[src/rtl/hamming_enc_arbiter.sv]
// Round-robin front end that shares one combinational Hamming encoder between
// NUM_REQ requesters. Two register stages: A drives the encoder, B holds the codeword.
module hamming_enc_arbiter #(
   parameter int NUM_REQ    = 4,
   parameter int DATA_WIDTH = 32,
   // Check bits r: smallest r with 2**r >= DATA_WIDTH + r + 1; one extra overall parity bit.
   localparam int CHECK_BITS  = (DATA_WIDTH <= 1)   ? 2 :
                                (DATA_WIDTH <= 4)   ? 3 :
                                (DATA_WIDTH <= 11)  ? 4 :
                                (DATA_WIDTH <= 26)  ? 5 :
                                (DATA_WIDTH <= 57)  ? 6 :
                                (DATA_WIDTH <= 120) ? 7 :
                                (DATA_WIDTH <= 247) ? 8 : 9,
   localparam int CODED_WIDTH = DATA_WIDTH + CHECK_BITS + 1,
   localparam int ID_WIDTH    = $clog2(NUM_REQ)
) (
   input  logic                            clk_i,
   input  logic                            rst_i,
   input  logic [NUM_REQ-1:0]              cfg_en_i,
   input  logic [NUM_REQ-1:0]              req_valid_i,
   input  logic [NUM_REQ*DATA_WIDTH-1:0]   req_data_i,
   output logic [NUM_REQ-1:0]              req_ready_o,
   output logic                            enc_valid_o,
   output logic [DATA_WIDTH-1:0]           enc_data_o,
   input  logic [CODED_WIDTH-1:0]          enc_code_i,
   output logic                            out_valid_o,
   input  logic                            out_ready_i,
   output logic [CODED_WIDTH-1:0]          out_code_o,
   output logic [ID_WIDTH-1:0]             out_id_o
);

   logic [NUM_REQ-1:0]     eligible;
   logic                   win_found;
   logic [ID_WIDTH-1:0]    win_idx;
   logic [DATA_WIDTH-1:0]  win_data;
   logic                   a_free;
   logic                   b_free;
   logic                   accept;

   logic                   enc_valid_q, enc_valid_d;
   logic [DATA_WIDTH-1:0]  enc_data_q,  enc_data_d;
   logic [ID_WIDTH-1:0]    a_id_q,      a_id_d;
   logic                   out_valid_q, out_valid_d;
   logic [CODED_WIDTH-1:0] out_code_q,  out_code_d;
   logic [ID_WIDTH-1:0]    out_id_q,    out_id_d;
   logic [ID_WIDTH-1:0]    rr_ptr_q,    rr_ptr_d;

   assign eligible = req_valid_i & cfg_en_i;
   assign b_free   = !out_valid_q || out_ready_i;
   assign a_free   = !enc_valid_q || b_free;

   // Scan starting at rr_ptr, wrapping modulo NUM_REQ; first eligible index wins.
   always_comb begin
      int unsigned idx;
      win_found = 1'b0;
      win_idx   = '0;
      idx       = 0;
      for (int k = 0; k < NUM_REQ; k++) begin
         idx = (int'(rr_ptr_q) + k) % NUM_REQ;
         if (!win_found && eligible[ID_WIDTH'(idx)]) begin
            win_found = 1'b1;
            win_idx   = ID_WIDTH'(idx);
         end
      end
   end

   assign win_data = req_data_i[int'(win_idx)*DATA_WIDTH +: DATA_WIDTH];
   assign accept   = win_found && a_free && !rst_i;

   always_comb begin
      req_ready_o = '0;
      if (accept) begin
         req_ready_o[win_idx] = 1'b1;
      end
   end

   always_comb begin
      rr_ptr_d = rr_ptr_q;
      if (accept) begin
         rr_ptr_d = (win_idx == ID_WIDTH'(NUM_REQ - 1)) ? '0 : win_idx + 1'b1;
      end
   end

   always_comb begin
      out_valid_d = out_valid_q;
      out_code_d  = out_code_q;
      out_id_d    = out_id_q;
      if (b_free) begin
         out_valid_d = enc_valid_q;
         out_code_d  = enc_code_i;
         out_id_d    = a_id_q;
      end
   end

   // An empty slot keeps its stale payload; only the valid flag is cleared.
   always_comb begin
      enc_valid_d = enc_valid_q;
      enc_data_d  = enc_data_q;
      a_id_d      = a_id_q;
      if (a_free) begin
         enc_valid_d = win_found;
         if (win_found) begin
            enc_data_d = win_data;
            a_id_d     = win_idx;
         end
      end
   end

   always_ff @(posedge clk_i) begin
      if (rst_i) begin
         enc_valid_q <= 1'b0;
         enc_data_q  <= '0;
         a_id_q      <= '0;
         out_valid_q <= 1'b0;
         out_code_q  <= '0;
         out_id_q    <= '0;
         rr_ptr_q    <= '0;
      end else begin
         enc_valid_q <= enc_valid_d;
         enc_data_q  <= enc_data_d;
         a_id_q      <= a_id_d;
         out_valid_q <= out_valid_d;
         out_code_q  <= out_code_d;
         out_id_q    <= out_id_d;
         rr_ptr_q    <= rr_ptr_d;
      end
   end

   assign enc_valid_o = enc_valid_q;
   assign enc_data_o  = enc_data_q;
   assign out_valid_o = out_valid_q;
   assign out_code_o  = out_code_q;
   assign out_id_o    = out_id_q;

endmodule

[config.mk]
export PLATFORM = asap7
export DESIGN_NAME = hamming_enc_arbiter
export DESIGN_NICKNAME = d
export VERILOG_FILES = /design/src/rtl/hamming_enc_arbiter.sv
export SDC_FILE = /design/constraint.sdc
export NUM_CORES = 1
export LEC_CHECK = 0
export ABC_AREA = 1
export BUFFER_PORTS_ARGS = -buffer_cell BUFx3_ASAP7_75t_R
export CAP_MARGIN = 20
export CORE_MARGIN = 2
export CORE_UTILIZATION = 25
export CORNER = BC
export CTS_CLUSTER_DIAMETER = 40
export CTS_CLUSTER_SIZE = 14
export DETAILED_ROUTE_END_ITERATION = 10
export PLACE_DENSITY = 0.58
export SYNTH_ARGS = -nofsm -noshare
export SYNTH_HDL_FRONTEND = slang
export SYNTH_SLANG_ARGS = --single-unit
[constraint.sdc]
# times in ps, capacitances in fF
create_clock -name clk_i -period 250 [get_ports clk_i]
set_input_delay 12.5 -clock clk_i [delete_from_list [all_inputs] [get_ports clk_i]]
set_output_delay 12.5 -clock clk_i [all_outputs]
set_load 3 [all_outputs]
==> results of run 1 <==
==> logic make-up (layout without fill, tap and decap cells) <==
logic type / count (synthesis) / count (layout)
AND/OR/NAND/NOR: 304 / 304
flip-flops: 79 / 79
XOR/XNOR: 2 / 2
AO/OA/AOI/OAI: 165 / 165
buffers and inverters: 134 / 718
==> path summary, 6_finish.rpt <==
| path | endpoint | slack [ps] | depth (start not counted) |
|---|---|---|---|
| hold reg to reg | a_id_q[0]$_SDFFE_PP0P_ | 46 | 2 |
| setup reg to reg | enc_data_o[20]$_SDFFE_PP0P_ | -14 | 17 |
| hold / removal | enc_data_o[13]$_SDFFE_PP0P_ | 1 | 6 |
| setup / recovery | req_ready_o[1] | -22 | 12 |
==> cells in the final DEF, fill, tap and decap left out, types with 25 or more instances in the layout <==
cell type / instances
AOI21x1: 78
BUFx2: 284
BUFx3: 289
BUFx6f: 25
DFFHQNx1: 79
INVx1: 84
NAND2x1: 244
NOR2x1: 36
OA211x2: 41
OAI21x1: 38
==> power groups by stage <==
stage                     Clock (mW)  Combinational, mW  Sequential (mW)
after floorplan                    0               2.20            0.748
after global placement             0               2.97            0.753
after detailed placement           0               2.97            0.753
after CTS                      0.387               3.27            0.735
after global routing           0.404               3.73            0.740
final                          0.381               3.57            0.734
==> layout make-up <==
| type | count | area, µm² |
|---|---|---|
| fillers | 1410 | 169 |
| repair buffers | 614 | 53.2 |
| multi-input cells | 471 | 47.5 |
| flip-flops and latches | 79 | 23.0 |
| inverters | 88 | 3.99 |
| well taps | 128 | 3.73 |
| clock inverters | 6 | 1.52 |
| clock buffers | 10 | 1.36 |
==> flip-flops by register name, summed over array words and instances (netlist names) <==
register     flops
a_id_q           2
enc_data_o      32
enc_valid_o      1
out_code_o      39
out_id_o         2
out_valid_o      1
rr_ptr_q         2
==> per-layer routing <==
metal	up-vias	routed length [µm]
M1	3293	-
M3	530	1150
M2	4131	1030
M5	2	179
M4	132	437
M7	-	0
M6	0	0
==> stage by stage <==
stage | setup TNS, ps | cells | area [µm²]
after global placement | 0 | 1068 | 105
after global routing | -761 | 1396 | 134
after floorplan | 0 | 684 | 77.5
after CTS | -383 | 1322 | 127
final | -362 | 1396 | 134
after detailed placement | 0 | 1068 | 105
==> timing repair <==
action	in CTS	in global routing
cloned	3	3
endpoints found under the setup margin	10	39
hold buffers	221	62
setup buffers	16	11
pin swaps	14	15
gates resized for setup	23	39
endpoints found under the hold margin	72	37
==> worst max-delay path: cells and delay by family (launching register included) <==
family | cells | cell delay, ps
flops | 1 | 43
compound gates | 3 | 31
simple gates | 4 | 53
buf+inv | 5 | 78
==> metrics.cfg, run 1 <==
[run_status]
status=finished, violations left
violations=negative setup slack

[timing]
hold_viol=0
layout_setup_ws_ps=-22.5
skew_ps=3.13
tightest_slew_ps=161
slew_headroom_pct=49.7
timing.hold.ws_ps=1.12
finalMaxSlewViolations=0
max_freq_mhz=3670
post-route-min-period_ps=272
fin_crit_sh_pct=109
rsz0062_at_grt=true
setup_violations=36

[global_route]
gr-total-overflow=0
grt_start_max_net_pins=84
grt_pass1_wl_um=3960
grt_util_m4_pct=4.79
grt_util_m3_pct=11.8
busiest_layer=M2
grtUsageTotal_pct=6.77
first_global_vias=7343
grtUsagem2_pct=14.2

[drt]
vias=8088
wire_per_inst_um=2.00
drt_iter0_markers=68
wl_um=2790
ant_nets=0
via_per_inst=5.79
drc_errors=0
drt-pass1-iter-count=4

[setup_path]
start_kind=flop
worstPathRequired_ps=238
worstPathCellList=BUFx6f, INVx6, AOI21x1, NOR2x1, BUFx3, NOR2x2, NOR2x1, AOI21x1, AOI21x1, BUFx6f, AND3x1, BUFx3
critPathSlowestCell=DFFHQNx1
worst_path_largest_cell_delay_ps=43
crit_fanout=5
cp-startpoint=rr_ptr_q[0]$_SDFFE_PP0P_
cp_common_cell=AOI21x1
worst-setup-path-type=reg2out
r2r_start=rr_ptr_q[0]$_SDFFE_PP0P_
cp.arrival_ps=260
end_kind=output pin

[synth]
synth_comb_area_leader=simple AND/OR/NAND/NOR gates
yosysTopAreaCellShare_pct=29.7
synthTopCellsByArea=DFFHQNx1 (30%), NAND2x1 (28%), AOI21x1 (12%)
synth_adder_area_share_pct=0
yosys_warnings=1
avgSynthCellArea_um2=0.113
synthArstFlopShare_pct=0
synthSimpleGateAreaFrac_pct=34.8
synthTopCellsByCount=NAND2x1 (251), INVx1 (86), DFFHQNx1 (79)
synth_compound_area_share_pct=24.9
ys_types=26
syn_nets=862
yosysSeqAreaShare_pct=29.7
synthXorXnorAreaFrac_pct=0.433
postSynthCellCount=684
netlist.top_cell.by_area=DFFHQNx1
synth_most_common_cell=NAND2x1
synth_area_um2=77.5
synth_flop_cell=DFFHQNx1
ys_ff_latch=79

[final_layout]
area_delta_synth_final_pct=73.4
final_layout_size_suffix_gt1_share_pct=55.1
final_util_pct=44.3
num-nets-final=1441
diodes=0

[clock_tree]
htree_levels=3
clock_path_buffers=2
cts.sink_count=79
cts_buffers=9
clkTransAtPathRegs_ps=24
root_buffer=BUFx4
cts_tree=done
clk_latency_ps=49

[worst_hold_path]
worst_hold_path_type=in2reg
hold_path_startpoint=req_data_i[77]

[power]
intPower_mw=2.48
seq_power_share_pct=15.7
finalPower_mw=4.68
vdd_drop_max_uv=13900
clockPowerShare_pct=8.1
leakage_nw=88.2
powerDensity_nw_per_um2=34900
switching_share_pct=47.1
p_sw_mw=2.21
combPwrFrac_pct=76.2

[die]
io_pins=257
initial_utilization_pct=25.6
core_um2=303
die_w_um=21.6
die_y_um=21.6
dieArea_um2=467
row_count=64

[place]
port_buffers=256
hpwlAfterDp_um=2020
place_congestion=0.555
pre_cts_ws_ps=3.14

[flow_run]
maxCapViolations=0

Note: power is estimated with default switching activity, not from simulation.
==> run 2, diff against run 1 <==
ABC_AREA = default   (was 1)
PLACE_DENSITY = 0.6   (was 0.58)
==> metrics.cfg, run 2 <==
[final_layout]
final_cell_mix=BUFx3 (277), BUFx2 (160), INVx1 (80)
area_delta_synth_final_pct=64.2
largest_reg_flops=39
num-nets-final=1109
diodes=0
final_common_cell=BUFx3
final_util_pct=42.4
final_layout_size_suffix_gt1_share_pct=68.7

[synth]
yosysTopAreaCellShare_pct=36.9
netlist.top_cell.by_area=DFFHQNx1
postSynthCellCount=514
syn_nets=692
synth_most_common_cell=INVx1
yosys_warnings=1
ys_types=28
yosysSeqAreaShare_pct=36.9
synthTopCellsByCount=INVx1 (80), DFFHQNx1 (79), OA21x2 (59)
ys_ff_latch=79
synthArstFlopShare_pct=0
synthTopCellsByArea=DFFHQNx1 (37%), OA21x2 (9.7%), OA211x2 (8.2%)
avgSynthCellArea_um2=0.121
synth_area_um2=62.4
synth_flop_cell=DFFHQNx1

[setup_path]
reg2reg_depth=9
worst-setup-path-type=reg2out
crit_fanout=4
r2r_start=rr_ptr_q[1]$_SDFFE_PP0P_
reg2reg_slack_ps=9
cp.arrival_ps=230
r2r-end=enc_data_o[11]$_SDFFE_PP0P_
end_kind=output pin
start_kind=flop
worstPathRequired_ps=238

[die]
die_y_um=19.8
core_um2=242
row_count=57
initial_utilization_pct=25.8
die_w_um=19.8
dieArea_um2=392
io_pins=257

[place]
hpwlAfterDp_um=1790
port_buffers=256
place_congestion=0.549

[power]
intPower_mw=1.01
p_sw_uw=503
combPwrFrac_pct=41.0
vdd_drop_max_uv=3890
powerDensity_nw_per_um2=14800
clockPowerShare_pct=21.5
seq_power_share_pct=37.5
leakage_nw=70.7
switching_share_pct=33.1

[timing]
tns_ps=0
rsz0062_at_grt=true
fin_crit_sh_pct=97.0
skew_ps=3.11
post-route-min-period_ps=243
slew_headroom_pct=74.2
tightest_slew_ps=82.7
finalMaxSlewViolations=0
setup_violations=0
hold_viol=0
max_freq_mhz=4120

[worst_hold_path]
hold-path-endpoint=out_code_o[26]$_SDFFE_PP0P_
hold_depth=4
hold_path_startpoint=enc_code_i[26]
worst_hold_path_type=in2reg

[drt]
drt_iter0_markers=92
vias=6552
drc_errors=0
via_per_inst=6.24
wire_per_inst_um=2.32
wl_um=2430
drt-pass1-iter-count=4
ant_nets=0

[flow_run]
maxCapViolations=0

[clock_tree]
clock_path_buffers=2
cts.sink_count=79
cts_tree=done
htree_levels=3
root_buffer=BUFx4
clkTransAtPathRegs_ps=24
cts_buffers=9
clk_latency_ps=49

[global_route]
first_global_vias=6291
grtUsageTotal_pct=7.11
grt_pass1_wl_um=3470
gr-total-overflow=0
grt_start_max_net_pins=44

[run_status]
status=finished clean

-- run 2: cell types whose count changed in the layout (fill, tap and decap cells not counted), sizes merged, moves of 26 or more --
cell,delta
OAI21,-38
AO32,+33
AND3,+26
NOR2,-38
NAND2,-208
BUF,-170
OR3,+33
AND2,+36
AOI21,-76
OA21,+58
-- run 2: per-stage QoR --
| stage | cell area (µm²) | total power [mW] | std cells | setup WS [ps] | hold WS (ps) |
|---|---|---|---|---|---|
| after detailed placement | 86.2 | 1.10 | 858 | 20.3 | 26.1 |
| after global placement | 86.2 | 1.10 | 858 | 22.2 | 25.9 |
| after floorplan | 62.4 | 0.915 | 514 | 24.1 | 8.82 |
| after CTS | 100 | 1.51 | 1034 | 1.09 | 0.0691 |
| final | 102 | 1.52 | 1050 | 7.38 | 3.01 |
| after global routing | 102 | 1.57 | 1050 | -1.53 | 0.218 |
-- run 2: final cells by class --
type | instances | area (µm²)
repair buffers | 445 | 37.0
well taps | 114 | 3.32
flip-flops and latches | 79 | 23.1
multi-input cells | 316 | 33.4
inverters | 80 | 3.50
clock inverters | 7 | 1.20
fillers | 1264 | 139
clock buffers | 9 | 0.919
-- run 2: what timing repair did --
action                                  4_1_cts  5_1_grt
pin swaps                                     1        9
hold endpoints to repair                     75        6
cloned                                        0        3
endpoints found under the setup margin        3        2
resized for setup                             8       11
setup buffers                                 6        7
hold buffers                                154        6
-- run 2: worst max-delay path by stage --
| stage | startpoint | end | slack, ps |
|---|---|---|---|
| after global routing | rr_ptr_q[1]$_SDFFE_PP0P_ | req_ready_o[0] | -2 |
| after global placement | rr_ptr_q[1]$_SDFFE_PP0P_ | enc_data_o[19]$_SDFFE_PP0P_ | 22 |
| after CTS | rr_ptr_q[0]$_SDFFE_PP0P_ | req_ready_o[1] | 1 |
| final | rr_ptr_q[1]$_SDFFE_PP0P_ | req_ready_o[0] | 7 |
| after detailed placement | rr_ptr_q[1]$_SDFFE_PP0P_ | enc_data_o[16]$_SDFFE_PP0P_ | 20 |
| after floorplan | rr_ptr_q[0]$_SDFFE_PP0P_ | enc_data_o[20]$_SDFFE_PP0P_ | 24 |
-- run 2: power groups by stage --
stage	sequential, mW	clock [mW]	combinational [mW]
after floorplan	0.586	0	0.329
after global placement	0.589	0	0.515
after detailed placement	0.589	0	0.516
after CTS	0.570	0.334	0.604
after global routing	0.572	0.345	0.648
final	0.570	0.326	0.621
-- run 2: cells by family after synthesis --
kind of cell,share of synthesized area (%)
simple gates,23.5
flops,36.9
buf+inv,11.4
xor+xnor,0.257
compound gates,28.0
-- run 2: routing by layer --
metal	vias to the layer above	routed length, µm	GRT usage (%)
M1	2620	-	-
M2	3258	854	14.4
M3	473	969	12.3
M4	201	299	3.53
M5	0	308	5.18
M6	0	0	0
M7	-	0	0
-- run 2: critical path: stages (launching register included) --
cell and delay (ps):
DFFHQNx2 48, AND4x1 25, AOI221x1 24, NAND3x2 28
OA211x2 27, BUFx6f 15, BUFx6f 12
==> run 3, diff against run 2 <==
CELL_PAD_IN_SITES_DETAIL_PLACEMENT = 1   (was default)
CELL_PAD_IN_SITES_GLOBAL_PLACEMENT = 2   (was default)
CORE_ASPECT_RATIO = 1.4   (was default)
CORE_UTILIZATION = 24   (was 25)
PLACE_DENSITY = 0.85   (was 0.6)
==> metrics.cfg, run 3 (same netlist as run 2, synthesis figures left out) <==
[worst_hold_path]
hold_depth=4
hold-path-endpoint=rr_ptr_q[1]$_SDFFE_PP0P_
worst_hold_path_type=in2reg
hold_path_startpoint=cfg_en_i[3]

[run_status]
status=finished, violations left
violations=negative setup slack

[drt]
ant_nets=0
via_per_inst=6.10
drt_iter0_markers=117
vias=6652
wl_um=2660
drc_errors=0
drt-pass1-iter-count=3
wire_per_inst_um=2.44

[timing]
post-route-min-period_ps=250
tns_ps=-0.439
finalMaxSlewViolations=0
layout_setup_ws_ps=-0.439
tightest_slew_ps=113
max_freq_mhz=3990
skew_ps=3.13
fin_crit_sh_pct=100
hold_viol=0
slew_headroom_pct=64.6
setup_violations=1
rsz0062_at_grt=true

[final_layout]
final_common_cell=BUFx3
num-nets-final=1124
largest_reg_flops=39
final_cell_mix=BUFx3 (294), BUFx2 (162), INVx1 (80)
area_delta_synth_final_pct=66.8
stdcell_count=1091
final_util_pct=40.6
diodes=0
final_layout_size_suffix_gt1_share_pct=69.1

[place]
pre_cts_ws_ps=19.6
hpwlAfterDp_um=1930
port_buffers=256
place_inst=886
place_congestion=0.579

[setup_path]
worstPathRequired_ps=238
crit_fanout=5
reg2reg_slack_ps=8
cp.arrival_ps=238
start_kind=flop
worst-setup-path-type=reg2out
r2r-end=enc_data_o[21]$_SDFFE_PP0P_
reg2reg_depth=11
end_kind=output pin
r2r_start=rr_ptr_q[1]$_SDFFE_PP0P_

[power]
vdd_drop_max_uv=3730
leakage_nw=71.8
powerDensity_nw_per_um2=15000

[clock_tree]
clkTransAtPathRegs_ps=22
root_buffer=BUFx4
cts_buffers=9
cts_tree=done
htree_levels=3
clock_path_buffers=2
clk_latency_ps=50
cts.sink_count=79

[die]
row_count=70
io_pins=257
core_um2=256
dieArea_um2=407
die_w_um=17.6
initial_utilization_pct=24.3
die_y_um=23.1

[global_route]
gr-total-overflow=0
first_global_vias=6535
grt_start_max_net_pins=44
grtUsageTotal_pct=7.52
grt_pass1_wl_um=3720

[flow_run]
maxCapViolations=0

-- run 3: cell count changes in the layout (fill, tap and decap cells not counted), sizes merged --
cell and change:
AND2 -1, CKINVDC -2, BUF +18
-- run 3: cell type report --
cell class,instances,area [µm²]
Sequential cell,79,23.0
Fill cell,1712,152
Multi-Input combinational cell,315,33.2
Tap cell,140,4.08
Clock buffer,11,1.43
Clock inverter,5,0.467
Timing Repair Buffer,461,38.4
Inverter,80,3.50
-- run 3: worst max-delay path by stage --
stage	to	slack (ps)	startpoint	depth (start not counted)
finish	req_ready_o[3]	-0.4	rr_ptr_q[1]$_SDFFE_PP0P_	8
detailed placement	req_ready_o[1]	20	rr_ptr_q[1]$_SDFFE_PP0P_	6
global route	req_ready_o[3]	-8	rr_ptr_q[1]$_SDFFE_PP0P_	8
global placement	req_ready_o[1]	25	rr_ptr_q[1]$_SDFFE_PP0P_	6
floorplan	enc_data_o[20]$_SDFFE_PP0P_	24	rr_ptr_q[0]$_SDFFE_PP0P_	8
CTS	req_ready_o[0]	0.1	rr_ptr_q[1]$_SDFFE_PP0P_	6
-- run 3: through the flow --
stage | instance area, µm² | hold slack (ps) | total power, mW
after floorplan | 62.4 | 8.82 | 0.915
after global placement | 87.0 | 27.3 | 1.11
after detailed placement | 87.0 | 27.8 | 1.11
after CTS | 101 | 0.0643 | 1.54
after global routing | 104 | -0.116 | 1.61
final | 104 | 2.82 | 1.56
-- run 3: metal layers --
layer / global-route usage [%] / vias to the layer above / routed length [µm]
M7: 0 / - / 0
M5: 4.49 / 0 / 243
M2: 12.8 / 3372 / 832
M6: 0 / 0 / 0
M3: 14.5 / 450 / 1200
M1: - / 2649 / -
M4: 5.39 / 181 / 385
-- run 3: power breakdown --
| group | switching [mW] | internal, mW |
|---|---|---|
| Sequential | 0.0236 | 0.546 |
| Combinational | 0.274 | 0.364 |
| Clock | 0.197 | 0.159 |
-- run 3: timing repair --
item                                    in CTS  in global routing
endpoints found under the hold margin       74                  6
resized for setup                           11                  8
setup buffers                                5                 19
endpoints found under the setup margin       3                  3
hold buffers                               155                  6
gates cloned                                 1                  3
pin swaps                                    3                  4
-- run 3: critical path: stages, from the launching register on --
cell and delay [ps]:
DFFHQNx1 46, AND4x1 25, AOI221x1 14, BUFx3 20
AND3x4 21, AND2x4 17, BUFx12f 13, AND2x4 15
BUFx6f 12
